<file path="config.mk">
export PLATFORM = asap7
export DESIGN_NAME = hyperram_arbiter
export DESIGN_NICKNAME = d
export VERILOG_FILES = /design/src/rtl/hyperram_arbiter.sv
export SDC_FILE = /design/constraint.sdc
export NUM_CORES = 1
export LEC_CHECK = 0
export ABC_AREA = 1
export BUFFER_PORTS_ARGS = -buffer_cell BUFx2_ASAP7_75t_R
export CAP_MARGIN = 5
export CORE_MARGIN = 1
export CORE_UTILIZATION = 35
export CORNER = BC
export DETAILED_ROUTE_END_ITERATION = 6
export GPL_ROUTABILITY_DRIVEN = 0
export MAX_ROUTING_LAYER = M5
export PLACE_DENSITY = 0.6
export SETUP_SLACK_MARGIN = 15.0
export SLEW_MARGIN = 20
export SYNTH_ARGS = -nofsm -noshare
export SYNTH_HDL_FRONTEND = slang
export SYNTH_SLANG_ARGS = --single-unit
</file>
<file path="constraint.sdc">
# times in ps, capacitances in fF
create_clock -name clk -period 380 [get_ports clk]
set_input_delay 19 -clock clk [delete_from_list [all_inputs] [get_ports clk]]
set_output_delay 19 -clock clk [all_outputs]
set_load 1 [all_outputs]
</file>
<file path="src/rtl/hyperram_arbiter.sv">
// hyperram_arbiter: two-client round-robin arbiter and transaction sequencer for the HyperRAM wrapper.
// Defining HRAM_ARB_TIMEOUT_EN adds a read watchdog that aborts RD_WAIT after TIMEOUT_CYCLES without a beat.
module hyperram_arbiter #(
   parameter int unsigned MAX_WORDS      = 512,
   parameter logic [2:0]  LATENCY        = 3'd6,
   parameter int unsigned WR_OVERHEAD    = 64,
   parameter int unsigned TIMEOUT_CYCLES = 4096
) (
   input  logic        clk,
   input  logic        rst_n,
   input  logic        mem_ready_i,
   input  logic        req0_valid_i,
   input  logic        req0_write_i,
   input  logic [31:0] req0_addr_i,
   input  logic [31:0] req0_num_words_i,
   output logic        req0_grant_o,
   input  logic [31:0] req0_wr_data_i,
   input  logic        req0_wr_valid_i,
   output logic        req0_wr_ready_o,
   output logic [31:0] req0_rd_data_o,
   output logic        req0_rd_valid_o,
   output logic        req0_done_o,
   output logic        req0_err_o,
   input  logic        req1_valid_i,
   input  logic        req1_write_i,
   input  logic [31:0] req1_addr_i,
   input  logic [31:0] req1_num_words_i,
   output logic        req1_grant_o,
   input  logic [31:0] req1_wr_data_i,
   input  logic        req1_wr_valid_i,
   output logic        req1_wr_ready_o,
   output logic [31:0] req1_rd_data_o,
   output logic        req1_rd_valid_o,
   output logic        req1_done_o,
   output logic        req1_err_o,
   output logic        ctrl_cs_o,
   output logic [1:0]  ctrl_mode_o,
   output logic [31:0] ctrl_num_words_o,
   output logic [2:0]  ctrl_latency_o,
   output logic [31:0] ctrl_addr_in_o,
   output logic [31:0] ctrl_wr_data_in_o,
   output logic        ctrl_wr_data_valid_o,
   input  logic [31:0] ctrl_rd_data_out_i,
   input  logic        ctrl_rd_data_valid_i
);
   typedef enum logic [2:0] {IDLE, WR_FILL, START, RD_WAIT, WR_DRAIN, DONE} state_t;
   state_t      state_q, state_d;
   logic        owner_q, owner_d, last_q, last_d, write_q, write_d, err_q, err_d;
   logic [31:0] addr_q, addr_d, num_q, num_d, wdat_q, wdat_d;
   logic [32:0] cnt_q, cnt_d;
   logic [1:0]  grant_q, grant_d;
   logic [2:0]  lat_q, lat_d;
   logic        wval_q, wval_d;
   logic        pick, fill_rdy, rd_act, wr_acc, req_write;
   logic [31:0] req_addr, req_num;
   logic [32:0] num_ext, drain_end;
`ifdef HRAM_ARB_TIMEOUT_EN
   localparam logic [31:0] WD_LAST = 32'(TIMEOUT_CYCLES - 2);
   logic [31:0] wdog_q, wdog_d;
`endif
   always_ff @(posedge clk or negedge rst_n) begin
      if (!rst_n) begin
         state_q <= IDLE;
         owner_q <= 1'b0;
         last_q  <= 1'b1;
         write_q <= 1'b0;
         err_q   <= 1'b0;
         addr_q  <= '0;
         num_q   <= '0;
         wdat_q  <= '0;
         cnt_q   <= '0;
         grant_q <= '0;
         lat_q   <= '0;
         wval_q  <= 1'b0;
`ifdef HRAM_ARB_TIMEOUT_EN
         wdog_q  <= '0;
`endif
      end else begin
         state_q <= state_d;
         owner_q <= owner_d;
         last_q  <= last_d;
         write_q <= write_d;
         err_q   <= err_d;
         addr_q  <= addr_d;
         num_q   <= num_d;
         wdat_q  <= wdat_d;
         cnt_q   <= cnt_d;
         grant_q <= grant_d;
         lat_q   <= lat_d;
         wval_q  <= wval_d;
`ifdef HRAM_ARB_TIMEOUT_EN
         wdog_q  <= wdog_d;
`endif
      end
   end
   assign pick      = (req0_valid_i && req1_valid_i) ? !last_q : req1_valid_i;
   assign req_write = pick ? req1_write_i : req0_write_i;
   assign req_addr  = pick ? req1_addr_i : req0_addr_i;
   assign req_num   = pick ? req1_num_words_i : req0_num_words_i;
   assign num_ext   = {1'b0, num_q};
   assign drain_end = num_ext + 33'(WR_OVERHEAD);
   always_comb begin
      state_d = state_q;
      owner_d = owner_q;
      last_d  = last_q;
      write_d = write_q;
      err_d   = err_q;
      addr_d  = addr_q;
      num_d   = num_q;
      cnt_d   = cnt_q;
      lat_d   = lat_q;
      wdat_d  = wdat_q;
      grant_d = 2'b00;
      wval_d  = 1'b0;
`ifdef HRAM_ARB_TIMEOUT_EN
      wdog_d  = wdog_q;
`endif
      case (state_q)
         IDLE: if (mem_ready_i && (req0_valid_i || req1_valid_i)) begin
            owner_d = pick;
            last_d  = pick;
            grant_d = pick ? 2'b10 : 2'b01;
            write_d = req_write;
            addr_d  = req_addr;
            num_d   = req_num;
            lat_d   = LATENCY;
            cnt_d   = '0;
            err_d   = req_num > MAX_WORDS;
            state_d = (req_num == '0 || req_num > MAX_WORDS) ? DONE : (req_write ? WR_FILL : START);
         end
         WR_FILL: begin
            if (wr_acc) begin
               cnt_d  = cnt_q + 33'd1;
               wdat_d = owner_q ? req1_wr_data_i : req0_wr_data_i;
               wval_d = 1'b1;
            end
            // Extra cycle at count == num_words lets the last FIFO push land before the start pulse.
            if (cnt_q == num_ext) state_d = START;
         end
         START: begin
            cnt_d   = '0;
            state_d = write_q ? WR_DRAIN : RD_WAIT;
`ifdef HRAM_ARB_TIMEOUT_EN
            wdog_d  = '0;
`endif
         end
         RD_WAIT: begin
            if (ctrl_rd_data_valid_i) begin
               cnt_d = cnt_q + 33'd1;
               if (cnt_q + 33'd1 == num_ext) state_d = DONE;
            end
`ifdef HRAM_ARB_TIMEOUT_EN
            // DONE lands exactly TIMEOUT_CYCLES cycles after the last beat.
            wdog_d = ctrl_rd_data_valid_i ? '0 : wdog_q + 32'd1;
            if (!ctrl_rd_data_valid_i && wdog_q == WD_LAST) begin
               state_d = DONE;
               err_d   = 1'b1;
            end
`endif
         end
         WR_DRAIN: begin
            cnt_d = cnt_q + 33'd1;
            if (cnt_q + 33'd2 >= drain_end) state_d = DONE;
         end
         DONE: state_d = IDLE;
         default: state_d = IDLE;
      endcase
   end
   always_comb begin
      fill_rdy             = state_q == WR_FILL && cnt_q < num_ext;
      rd_act               = state_q == RD_WAIT;
      wr_acc               = fill_rdy && (owner_q ? req1_wr_valid_i : req0_wr_valid_i);
      req0_grant_o         = grant_q[0];
      req1_grant_o         = grant_q[1];
      req0_wr_ready_o      = fill_rdy && !owner_q;
      req1_wr_ready_o      = fill_rdy && owner_q;
      req0_rd_valid_o      = rd_act && !owner_q && ctrl_rd_data_valid_i;
      req1_rd_valid_o      = rd_act && owner_q && ctrl_rd_data_valid_i;
      req0_rd_data_o       = (rd_act && !owner_q) ? ctrl_rd_data_out_i : '0;
      req1_rd_data_o       = (rd_act && owner_q) ? ctrl_rd_data_out_i : '0;
      req0_done_o          = state_q == DONE && !owner_q;
      req1_done_o          = state_q == DONE && owner_q;
      req0_err_o           = req0_done_o && err_q;
      req1_err_o           = req1_done_o && err_q;
      ctrl_cs_o            = state_q == START;
      ctrl_mode_o          = {1'b0, write_q};
      ctrl_num_words_o     = num_q;
      ctrl_latency_o       = lat_q;
      ctrl_addr_in_o       = addr_q;
      ctrl_wr_data_in_o    = wdat_q;
      ctrl_wr_data_valid_o = wval_q;
   end
endmodule

</file>
Word level (Yosys, flattened, before mapping)
Index checks and enable logic that the tools add are counted.

operators by class
  add/subtract/negate cells = 3
  order comparisons = 3
  equal/unequal tests = 13
  multiplexer cells = 26
  reductions and logical operators = 25

operators with widths
  cell                                                  number
  case mux 33 bit (5 select lines)                      1
  two-way mux 32 bit                                    5
  two-way mux 33 bit                                    3
  equality test 33 x 32 -> 1 bit                        2
  adder 32 x 7 -> 33 bit, second input constant         1
  adder 33 x 1 -> 33 bit, second input constant         1
  adder 33 x 2 -> 33 bit, second input constant         1
  >= comparator 33 bit                                  1
  < comparator 33 x 32 -> 1 bit                         1
  > comparator 32 x 10 -> 1 bit, second input constant  1
  logical NOT 32 bit                                    1
  two-way mux 3 bit                                     7
  case mux 3 bit (5 select lines)                       1
  logical AND 1 bit                                     14
  != test 2 bit, second input constant                  5
  two-way mux 2 bit                                     4
  equality test 3 x 2 -> 1 bit, second input constant   2
  equality test 3 bit, second input constant            2
  two-way mux 1 bit                                     5
  AND reduction 5 bit                                   1
  nonzero test 5 bit                                    1
  AND reduction 2 bit                                   2
  AND reduction 4 bit                                   1
  equality test 3 x 1 -> 1 bit, second input constant   1
  4 further kinds                                       6

word-level totals
  flip-flop bits (word level) = 140
  bits of input ports = 234
  output and inout bits = 177

Longest topological paths before layout
Gate-level depths: netlist (run 1).

  word-level depth = 8
  gate-level depth with buffers = 20
  gate-level depth less buffers = 19

Least setup slack after synthesis (run 1)
OpenSTA, ideal clock, no wires.

  kind = reg-to-reg
  start = register cnt_q[3]
  end = register state_q[0]
  library setup time = 15.0 ps
  arrival = 314.7 ps
  data required time = 365.0 ps
  setup slack = 50.3 ps
  stages on the path, launching flop included = 18
  buffers on the path = 0
  period minus slack after synthesis = 329.7 ps
  path through = DFFASRHQNx1 INVx1 NAND2x1 NOR2x2 NAND2x1 XOR2x2 XOR2x2 NAND2x1 NOR2x1 NAND2x1 NOR2x1 INVx1 NOR2x1 NAND2x1 NAND2x1 NOR2x1 OAI21x1 NAND2x2

on the way
  word-level cells in the longest chain between the ends = 4
  elaborated cells on any way between the ends = 9
  those cells by class = add/sub (2); order compare (1); eq/ne (5); reduce/logical (1)

RTL lines
  item                                                                    RTL line  RTL
  from (decl)                                                             50        logic [32:0] cnt_q, cnt_d;
  from (signal assigned)                                                  87        cnt_q <= cnt_d;
  adder 33 x 2 -> 33 bit or adder 33 x 1 -> 33 bit (tied branches)        163, 150
  >= comparator 33 bit or equality test 33 x 32 -> 1 bit (tied branches)  163, 150
  != test 2 bit (no line) or != test 2 x 1 -> 1 bit (tied branches)       --
  AND reduction 5 bit (no line) (*)                                       --
  to (signal assigned)                                                    79        state_q <= state_d;
  to (decl)                                                               47        state_t state_q, state_d;

Every way passes the cells marked *; elsewhere a longest branch is shown, timed or not.
A chain may end at the register's enable or synchronous reset.

Worst setup path in the final report (run 1)
  start = register cnt_q[9]
  end = register state_q[0]

The elaborated chain is that of the path after synthesis.

==> flow_summary.yaml, run 1 <==
floorplan:
  die_y_microns: 26.1
  ios: 411
  core_area_sq_um: 579
  fp-row-count: 89
  die-area_sq_um: 684
  die_w_microns: 26.1
  initial_core_util_pct: 35.3
clock_network:
  cts_made_buffers: 17
  cts_tree: "done"
  cts.clk_slew.worst_paths_ps: 11
  cts_htree_levels: 4
  root_buffer: "BUFx8"
  cts_sinks: 140
  insertion_delay_ps: 71
  clockBufferDepth: 2
pwr:
  comb_power_share_pct: 16.1
  peakVddDrop_v: 0.00333
  p_per_area_nw_per_um2: 4790
  pwr-share-clk_pct: 57.9
  p_sw_share_pct: 31.3
  seq_power_share_pct: 26.0
  leakagePower_nw: 182
  p_switching_uw: 421
  p_int_uw: 923
timing:
  hold_viol: 0
  setup_tns_ps: 0
  post-route-period-util_pct: 94.0
  finalSetupViolations: 0
  rsz0062_at_grt: "false"
  final_max_slew_viol_count: 0
  finalCriticalPeriod_ps: 357
  worst_pin_slew_ps: 179
  slew_headroom_pct: 43.9
  fmax_mhz: 2800
  clock_skew_ps: 16.4
yosys:
  synth.distinct_cells: 40
  yosys.area_share.simple_pct: 36.2
  synth-compound-area-share_pct: 18.3
  synthXorXnorAreaFrac_pct: 8.81
  ys_ff_latch: 140
  synth_comb_area_leader: "simple AND/OR/NAND/NOR gates"
  ys_warn_count: 1
  syn_area_per_cell_sq_um: 0.114
  ys_seq_area_share_pct: 26.0
  syn_area_sq_um: 204
  syn_inst: 1787
  synthAdderAreaFrac_pct: 0.514
worst_setup_path:
  cp.arrival_ps: 411
  cp.required_ps: 434
  rrSetupSlack_ps: 23
  endpoint_kind: "register"
  path_class: "register to register"
  crit_fanout: 5
  start_kind: "register"
cells_and_area:
  drive_gt1_share_pct: 41.7
  areaGrowthSynthToFinish_pct: 37.4
  nets: 2927
  finalNonFillerCells: 2884
  antenna_cells: 0
placed_design:
  dp_cells: 2457
  port_buffers: 408
  dp_hpwl_microns: 5120
route:
  vias: 19200
  antenna_left: 0
  drt_wl_total_microns: 6730
  via_per_inst: 6.67
  drtIter0Drc: 333
  dr.pass1.iters: 4
  drc: 0
  wl_per_cell_microns: 2.33
outcome:
  outcome: "complete, no violations"
min_path:
  hold_class: "input port to register"
global_routing:
  grt_usage_pct: 15.1
  overflow: 0
  grt_pass1_vias: 17500
  grt_max_degree: 76
  grt_pass1_wl_microns: 9680
run:
  max_cap_viol_count: 0
-- power groups by stage --
stage          registers [mW]  clock network, mW  logic [mW]
3_3_place_gp            0.359                  0       0.141
3_5_place_dp            0.359                  0       0.142
2_1_floorplan           0.358                  0      0.0665
6_report                0.350              0.778       0.216
5_1_grt                 0.350              0.807       0.225
4_1_cts                 0.351              0.784       0.201
-- final timing paths --
| check | start | to | cells after the start |
|---|---|---|---|
| min in group asynchronous | rst_n | ctrl_addr_in_o[30] | 4 |
| max reg2reg | cnt_q[9] | state_q[0] | 16 |
| max | cnt_q[9] | state_q[0] | 16 |
| max in group asynchronous | rst_n | ctrl_num_words_o[17] | 5 |
| min reg2reg | last_q | last_q | 1 |
| min | req1_num_words_i[23] | ctrl_num_words_o[23] | 6 |
-- layout make-up --
type,count,area (sq um)
Clock inverter,14,3.30
Fill cell,2980,298
Timing Repair Buffer,847,63.8
Tap cell,178,5.19
Clock buffer,18,5.48
Multi-Input combinational cell,1256,130
Inverter,289,12.8
Tie cell,142,6.21
Sequential cell,140,53.1
-- stage by stage --
stage | setup slack, ps | utilization (%) | total power, mW | hold WS [ps] | cell area (sq um)
after floorplan | 50.3 | - | 0.424 | -6.79 | 210
after global placement | 30.6 | 41.8 | 0.500 | 35.2 | 242
after detailed placement | 27.5 | 41.8 | 0.501 | 35.3 | 242
after CTS | 15.2 | 47.4 | 1.34 | 0.0390 | 274
after global routing | 14.8 | 48.5 | 1.38 | 0.727 | 280
final | 23.0 | 48.5 | 1.34 | 1.40 | 280
-- cells in the final DEF, fill, tap and decap left out, types with 3 or more instances in the layout --
cell          Yosys  routed
AND2x2           59      59
AOI22x1           4       4
AND3x1           69      69
AO221x1          34      34
NAND3x1          27      27
AND4x1           11      11
INVx2             8      12
OR3x1             4       4
OA211x2           5       5
BUFx16f           0      17
BUFx2            79     772
NOR2x2           12      14
XNOR2x2          28      28
BUFx6f            3      11
NOR3x1           12      12
NOR2x1          325     323
NAND2x2          13      15
TIEHIx1           1     140
CKINVDCx6p67      0       5
AO21x1          148     148
OAI21x1          98      98
AO32x1            3       3
OR2x2             7       7
MAJx2             8       8
NAND2x1         243     241
AOI21x1          37      37
DFFASRHQNx1     140     140
BUFx3            14      61
INVx1           281     277
INVx5             0       5
XOR2x2           83      83
OA21x2           16      16
-- synth_stat cells (all sizes together) --
| cell type | n | share of area, % |
|---|---|---|
| INV | 289 | 6.3 |
| AO22 | 2 | 0.13 |
| AND4 | 11 | 0.55 |
| NOR2 | 337 | 15 |
| OAI21 | 98 | 5.6 |
| AO32 | 3 | 0.17 |
| AND2 | 60 | 2.6 |
| AOI22 | 4 | 0.29 |
| TIEHI | 1 | 0.021 |
| BUF | 100 | 3.9 |
| TIELO | 1 | 0.021 |
| AOI221 | 1 | 0.10 |
| AO221 | 34 | 2.4 |
| NAND2 | 256 | 11 |
| OAI22 | 1 | 0.071 |
| XOR2 | 84 | 6.6 |
| AND3 | 69 | 3.0 |
| MAJ | 8 | 0.51 |
| NOR3 | 13 | 1.1 |
| NAND3 | 28 | 2.3 |
| OR2 | 7 | 0.30 |
| AND5 | 1 | 0.057 |
| OA21 | 16 | 0.80 |
| OA211 | 5 | 0.29 |
| AO21 | 148 | 6.3 |
| XNOR2 | 28 | 2.2 |
| AOI21 | 37 | 2.1 |
| OR4 | 1 | 0.050 |
| DFFASRHQN | 140 | 26 |
| OR3 | 4 | 0.17 |
-- state kept, by name, summed over array words and instances (netlist names) --
signal and flops:
ctrl_latency_o 1, owner_q 1, grant_q 2, write_q 1, cnt_q 33, ctrl_wr_data_in_o 32, err_q 1, ctrl_addr_in_o 32
last_q 1, state_q 3, ctrl_num_words_o 32, ctrl_wr_data_valid_o 1
-- layer usage --
metal  vias up  wire length, microns  global-route usage, %
M7           -                     0                      -
M3        1405                  3220                   23.5
M5           0                   328                   3.26
M6           0                     0                      -
M4         284                   751                   3.83
M2       10300                  2430                   26.0
M1        7233                     -                      -
-- repair_timing --
item / CTS / global route
gates cloned: 0 / 1
gates resized for setup: 5 / 6
setup endpoints to repair: 2 / 4
setup buffers: 4 / 24
pin swaps: 0 / 3
hold buffers: 319 / 46
hold endpoints to repair: 120 / 52
-- worst max-delay path, stage by stage, from the launching register on --
cell	delay [ps]
DFFASRHQNx1	61
NOR2x1	26
NAND2x1	16
NOR2x1	22
NAND2x2	24
NOR2x1	24
XOR2x2	32
XOR2x2	26
NOR2x1	12
NAND2x1	13
NOR2x1	16
NAND2x1	15
NOR2x1	11
NOR2x1	13
NAND2x2	12
NAND3x1	15
NAND2x2	7
-- kinds of logic (layout without fill, tap and decap cells) --
kind of cell | Yosys count | after routing
adders and majority gates | 8 | 8
and+or+nand+nor | 787 | 787
buffers and inverters | 389 | 1168
DFF | 140 | 140
AOI/OAI and AO/OA | 349 | 349
other | 2 | 142
xor gates and xnor gates | 112 | 112
No activity file was read; power rests on OpenSTA's default activity.
==> run 2, diff against run 1 <==
==> constraint.sdc (replaced) <==
# times in ps, capacitances in fF
create_clock -name clk -period 450 [get_ports clk]
set_input_delay 22.5 -clock clk [delete_from_list [all_inputs] [get_ports clk]]
set_output_delay 22.5 -clock clk [all_outputs]
set_load 1 [all_outputs]
==> run 2 against run 1 <==
- non-clock buffer count decreased by 186
- combinational power decreased by 25%
- register-to-register slack improved by 54 ps
- global-route usage decreased by 0.35 points
- total power decreased by 17%
- via count decreased by 5.5%
- sequential power decreased by 15%
- critical endpoint is now req1_wr_ready_o
==> flow_summary.yaml, run 2 (synthesis gave the netlist of run 1 again) <==
placed_design:
  pre_cts_ws_ps: 86.6
  dp_hpwl_microns: 5110
  port_buffers: 408
outcome:
  outcome: "complete, no violations"
global_routing:
  grt_pass1_wl_microns: 9490
  grt_usage_pct: 14.7
  overflow: 0
  grt_max_degree: 67
  grt_pass1_vias: 17200
timing:
  fmax_mhz: 2570
  setup_tns_ps: 0
  hold_viol: 0
  worst_pin_slew_ps: 236
  clock_skew_ps: 6.25
  final_max_slew_viol_count: 0
  rsz0062_at_grt: "false"
  finalCriticalPeriod_ps: 388
  finalSetupViolations: 0
  slew_headroom_pct: 26.2
  worst_slack_ps: 61.6
  post-route-period-util_pct: 86.3
worst_setup_path:
  endpoint_kind: "output port"
  cp.required_ps: 428
  cp.arrival_ps: 366
  reg2reg_depth: 17
  path_class: "register to output port"
  timing.rr.end: "state_q[1]"
  rrSetupSlack_ps: 77
  crit_fanout: 35
  rr_startpoint: "cnt_q[2]"
  cp_slowest_cell: "DFFASRHQNx1"
  crit_path_cell_trace: "XNOR2x2 > AND3x1 > AND3x1 > AND5x1 > NAND2x1 > OAI21x1 > AOI21x1 > BUFx3 > AND2x2 > BUFx2"
  path_common_cell: "AND3x1"
  slowest_delay_ps: 64
  start_kind: "register"
clock_network:
  cts_htree_levels: 4
  post_cts_resized: 0
  post-cts-setup-buffers: 0
  cts.clk_slew.worst_paths_ps: 11
  root_buffer: "BUFx8"
  clockBufferDepth: 2
  cts_sinks: 140
  postCtsHoldBufs: 232
  cts_made_buffers: 17
  insertion_delay_ps: 63
  cts_tree: "done"
pwr:
  p_sw_share_pct: 31.5
  pwr-share-clk_pct: 58.9
  p_int_uw: 762
  p_per_area_nw_per_um2: 4190
  leakagePower_nw: 165
  peakVddDrop_v: 0.00317
  comb_power_share_pct: 14.5
  seq_power_share_pct: 26.6
  p_switching_uw: 350
min_path:
  hold_class: "input port to asynchronous set/reset pin"
cells_and_area:
  mostFrequentLayoutCells: "BUFx2, NOR2x1, INVx1, NAND2x1, AO21x1"
  areaGrowthSynthToFinish_pct: 30.0
  antenna_cells: 0
  final_common_cell: "BUFx2"
  drive_gt1_share_pct: 37.1
  nets: 2741
  largest_register_ffs: 33
  largest_register: "cnt_q"
route:
  via_per_inst: 6.73
  vias: 18200
  drc: 0
  antenna_left: 0
  drt_wl_total_microns: 6500
  drtIter0Drc: 325
  wl_per_cell_microns: 2.41
  dr.pass1.iters: 4
run:
  max_cap_viol_count: 0
floorplan:
  die_y_microns: 26.1
  die-area_sq_um: 684
  die_w_microns: 26.1
  initial_core_util_pct: 35.3
  fp-row-count: 89
  ios: 411
  core_area_sq_um: 579
run 2: power groups by stage:
stage                     logic, mW  clock network (mW)  registers (mW)
after global placement        0.119                   0           0.303
after floorplan              0.0562                   0           0.302
after global routing          0.168               0.682           0.296
after CTS                     0.159               0.665           0.296
after detailed placement      0.120                   0           0.303
final                         0.161               0.655           0.296
run 2: area by class of cell:
cell class                 instances  area (sq um)
inverter                         289          12.8
clock inverter                    14          3.50
multi-input combinational       1256           130
clock buffer                      18          5.48
sequential                       140          53.1
timing repair buffer             661          48.7
fill                            3011           314
tie                              142          6.21
tap                              178          5.19
run 2: how the worst max path moves through the flow:
stage,depth (start not counted),endpoint,startpoint,slack (ps)
global route,10,req1_wr_ready_o,cnt_q[16],49
detailed placement,17,state_q[1],cnt_q[2],87
floorplan,17,state_q[0],cnt_q[3],120
finish,10,req1_wr_ready_o,cnt_q[16],62
CTS,10,req0_wr_ready_o,cnt_q[16],60
global placement,17,state_q[0],cnt_q[2],90
run 2: through the flow:
| step | hold WS (ps) | cells | area, sq um | utilization, % | power [mW] |
|---|---|---|---|---|---|
| global route | 0.00851 | 2698 | 265 | 45.8 | 1.15 |
| global placement | 38.7 | 2433 | 239 | 41.3 | 0.421 |
| detailed placement | 38.8 | 2433 | 239 | 41.3 | 0.422 |
| CTS | 0.171 | 2697 | 265 | 45.8 | 1.12 |
| finish | 0.0558 | 2698 | 265 | 45.8 | 1.11 |
| floorplan | -3.29 | 1927 | 210 | - | 0.358 |
run 2: metal layers:
metal,GRT usage [%],routed length (microns)
M4,3.78,659
M3,23.0,3110
M7,-,0
M6,-,0
M2,25.0,2380
M5,3.47,353
run 2: worst max-delay path: cells and delay by family, from the launching register on:
family	cells	cell delay (ps)
simple gates	5	123
flops	1	64
buf+inv	2	44
xor+xnor	1	34
compound gates	2	24
==> run 3, diff against run 2 <==
--- a/config.mk
+++ b/config.mk
@@ -5,7 +5,6 @@
 export SDC_FILE = /design/constraint.sdc
 export NUM_CORES = 1
 export LEC_CHECK = 0
-export ABC_AREA = 1
 export BUFFER_PORTS_ARGS = -buffer_cell BUFx2_ASAP7_75t_R
 export CAP_MARGIN = 5
 export CORE_MARGIN = 1
@@ -14,7 +13,7 @@
 export DETAILED_ROUTE_END_ITERATION = 6
 export GPL_ROUTABILITY_DRIVEN = 0
 export MAX_ROUTING_LAYER = M5
-export PLACE_DENSITY = 0.6
+export PLACE_DENSITY = 0.61
 export SETUP_SLACK_MARGIN = 15.0
 export SLEW_MARGIN = 20
 export SYNTH_ARGS = -nofsm -noshare
==> run 3 against run 2 <==
- critical path depth up 1
- total power up 7.3%
- area after synthesis is 9.5% lower
- critical endpoint is now ctrl_wr_data_in_o[16]
- largest cell class unchanged
- highest routed layer unchanged
==> flow_summary.yaml, run 3 <==
timing:
  setup_tns_ps: 0
  clock_skew_ps: 13.0
  worst_pin_slew_ps: 194
  fmax_mhz: 2410
  worst_slack_ps: 35.8
  final_max_slew_viol_count: 0
  post-route-period-util_pct: 92.0
  finalSetupViolations: 0
  slew_headroom_pct: 39.5
  finalCriticalPeriod_ps: 414
  rsz0062_at_grt: "false"
  hold_viol: 0
cells_and_area:
  areaGrowthSynthToFinish_pct: 35.9
  n_fill_cell: 2656
  seqCellArea_sq_um: 53.1
  nets: 2552
  largest_register_ffs: 33
  final_common_cell: "BUFx2"
  multi_input_area_sq_um: 113
  antenna_cells: 0
  largest_register: "cnt_q"
  drive_gt1_share_pct: 54.4
  mostFrequentLayoutCells: "BUFx2, INVx1, DFFASRHQNx1, TIEHIx1, AND2x2"
floorplan:
  fp-row-count: 84
  die_y_microns: 25.0
  initial_core_util_pct: 35.5
  die_w_microns: 25.0
  die-area_sq_um: 623
  ios: 411
  core_area_sq_um: 519
placed_design:
  port_buffers: 408
  pre_cts_ws_ps: 53.6
  dp_hpwl_microns: 4580
clock_network:
  cts_made_buffers: 17
  insertion_delay_ps: 68
  clockBufferDepth: 2
  cts_htree_levels: 4
  root_buffer: "BUFx8"
  cts_tree: "done"
  cts.clk_slew.worst_paths_ps: 10
  cts_sinks: 140
outcome:
  outcome: "complete, no violations"
route:
  wl_per_cell_microns: 2.37
  antenna_left: 0
  vias: 17700
  m3WireLength_microns: 2860
  via_per_inst: 7.08
  drc: 0
  drtIter0Drc: 402
  dr_wl_m4_microns: 618
  dr.pass1.iters: 4
  drt_wl_total_microns: 5930
  wl_m2_microns: 2150
worst_setup_path:
  cp.arrival_ps: 458
  crit_fanout: 66
  cp.required_ps: 493
  rrSetupSlack_ps: 36
  start_kind: "register"
  reg2reg_depth: 11
  slowest_delay_ps: 58
  endpoint_kind: "register"
  crit_path_cell_trace: "BUFx3 > XNOR2x2 > OA211x2 > AND4x1 > OA211x2 > OR3x1 > AO21x1 > AO211x2 > BUFx3 > NAND2x1 > OA21x2"
  cp_slowest_cell: "DFFASRHQNx1"
  path_class: "register to register"
yosys:
  syn_area_per_cell_sq_um: 0.122
  syn_inst: 1513
  ys_top_cells_by_area: "DFFASRHQNx1, XNOR2x2, AND2x2"
  ys_seq_area_share_pct: 28.7
  synth.distinct_cells: 46
  async_reset_ff_share_pct: 100
  synth-main-ff-cell: "DFFASRHQNx1"
  ys_ff_latch: 140
  ys_warn_count: 1
  syn_area_sq_um: 185
  synth_top_area_share_pct: 28.7
  synth_common_cells: "INVx1, DFFASRHQNx1, AND2x2"
  synth.most_common_cell: "INVx1"
  yosysTopAreaCell: "DFFASRHQNx1"
min_path:
  holdPathStages: 5
  hold_class: "input port to register"
global_routing:
  grt_pass1_wl_microns: 8790
  overflow: 0
  grt_max_degree: 75
  grt_pass1_vias: 16500
  grt_usage_pct: 14.7
pwr:
  p_per_area_nw_per_um2: 4760
  leakagePower_nw: 179
  p_total_mw: 1.19
  peakVddDrop_v: 0.00308
run:
  max_cap_viol_count: 0
## run 3: logic make-up (layout without fill, tap and decap cells)
kind of cell	count (synthesis)	in the layout	share of synthesized area [%]
xor+xnor	97	97	8.43
fa+ha+maj	9	9	0.640
flops	140	140	28.7
buf+inv	332	1010	10.2
other cells	2	142	0.0474
compound gates	419	419	26.4
simple gates	514	514	25.6
## run 3: layout make-up
cell class / count / area share [%]
Clock buffer: 20 / 2.35
Tie cell: 142 / 2.48
Clock inverter: 12 / 0.808
Sequential cell: 140 / 21.2
Multi-Input combinational cell: 1039 / 44.9
Inverter: 208 / 3.63
Tap cell: 168 / 1.95
Timing Repair Buffer: 770 / 22.7
## run 3: routing by layer
metal	vias up	part of all wire (%)	GRT usage [%]
M1	6595	-	-
M2	9579	36	24.7
M3	1210	48	23.0
M4	309	10	4.02
M5	0	5.0	3.28
M6	0	0	-
M7	-	0	-
## run 3: power breakdown
part           total [mW]  leakage (nW)  internal, mW  switching, mW
registers           0.373          17.3         0.371        0.00199
clock network       0.648          6.85         0.395          0.253
logic               0.171           155        0.0937         0.0775
total                1.19           179         0.860          0.332
## run 3: worst max-delay path, delay by kind of cell (launching register included)
family / cells / cell delay [ps]
AOI/OAI and AO/OA: 5 / 120
xor gates and xnor gates: 1 / 30
buffers and inverters: 2 / 66
DFF: 1 / 58
and+or+nand+nor: 3 / 70
## run 3: final timing paths
kind | start | to
max | cnt_q[13] | ctrl_wr_data_in_o[16]
min | req0_num_words_i[1] | ctrl_num_words_o[1]
max reg2reg | cnt_q[13] | ctrl_wr_data_in_o[16]
min reg2reg | last_q | last_q
max in group asynchronous | rst_n | ctrl_wr_data_in_o[15]
min in group asynchronous | rst_n | cnt_q[15]
## run 3: what timing repair did
item                                   in CTS  in global routing
endpoints found under the hold margin     155                 11
setup buffers                               0                  0
hold buffers                              318                  6
resized for setup                           0                  0
## run 3: metrics by stage
step	instances	cell area [sq um]	hold slack [ps]	utilization, %
2_1_floorplan	1653	191	-3.29	-
3_3_place_gp	2143	219	39.2	42.2
3_5_place_dp	2143	219	39.3	42.2
4_1_cts	2493	250	0.0464	48.2
5_1_grt	2499	251	0.0527	48.3
6_report	2499	251	2.35	48.3
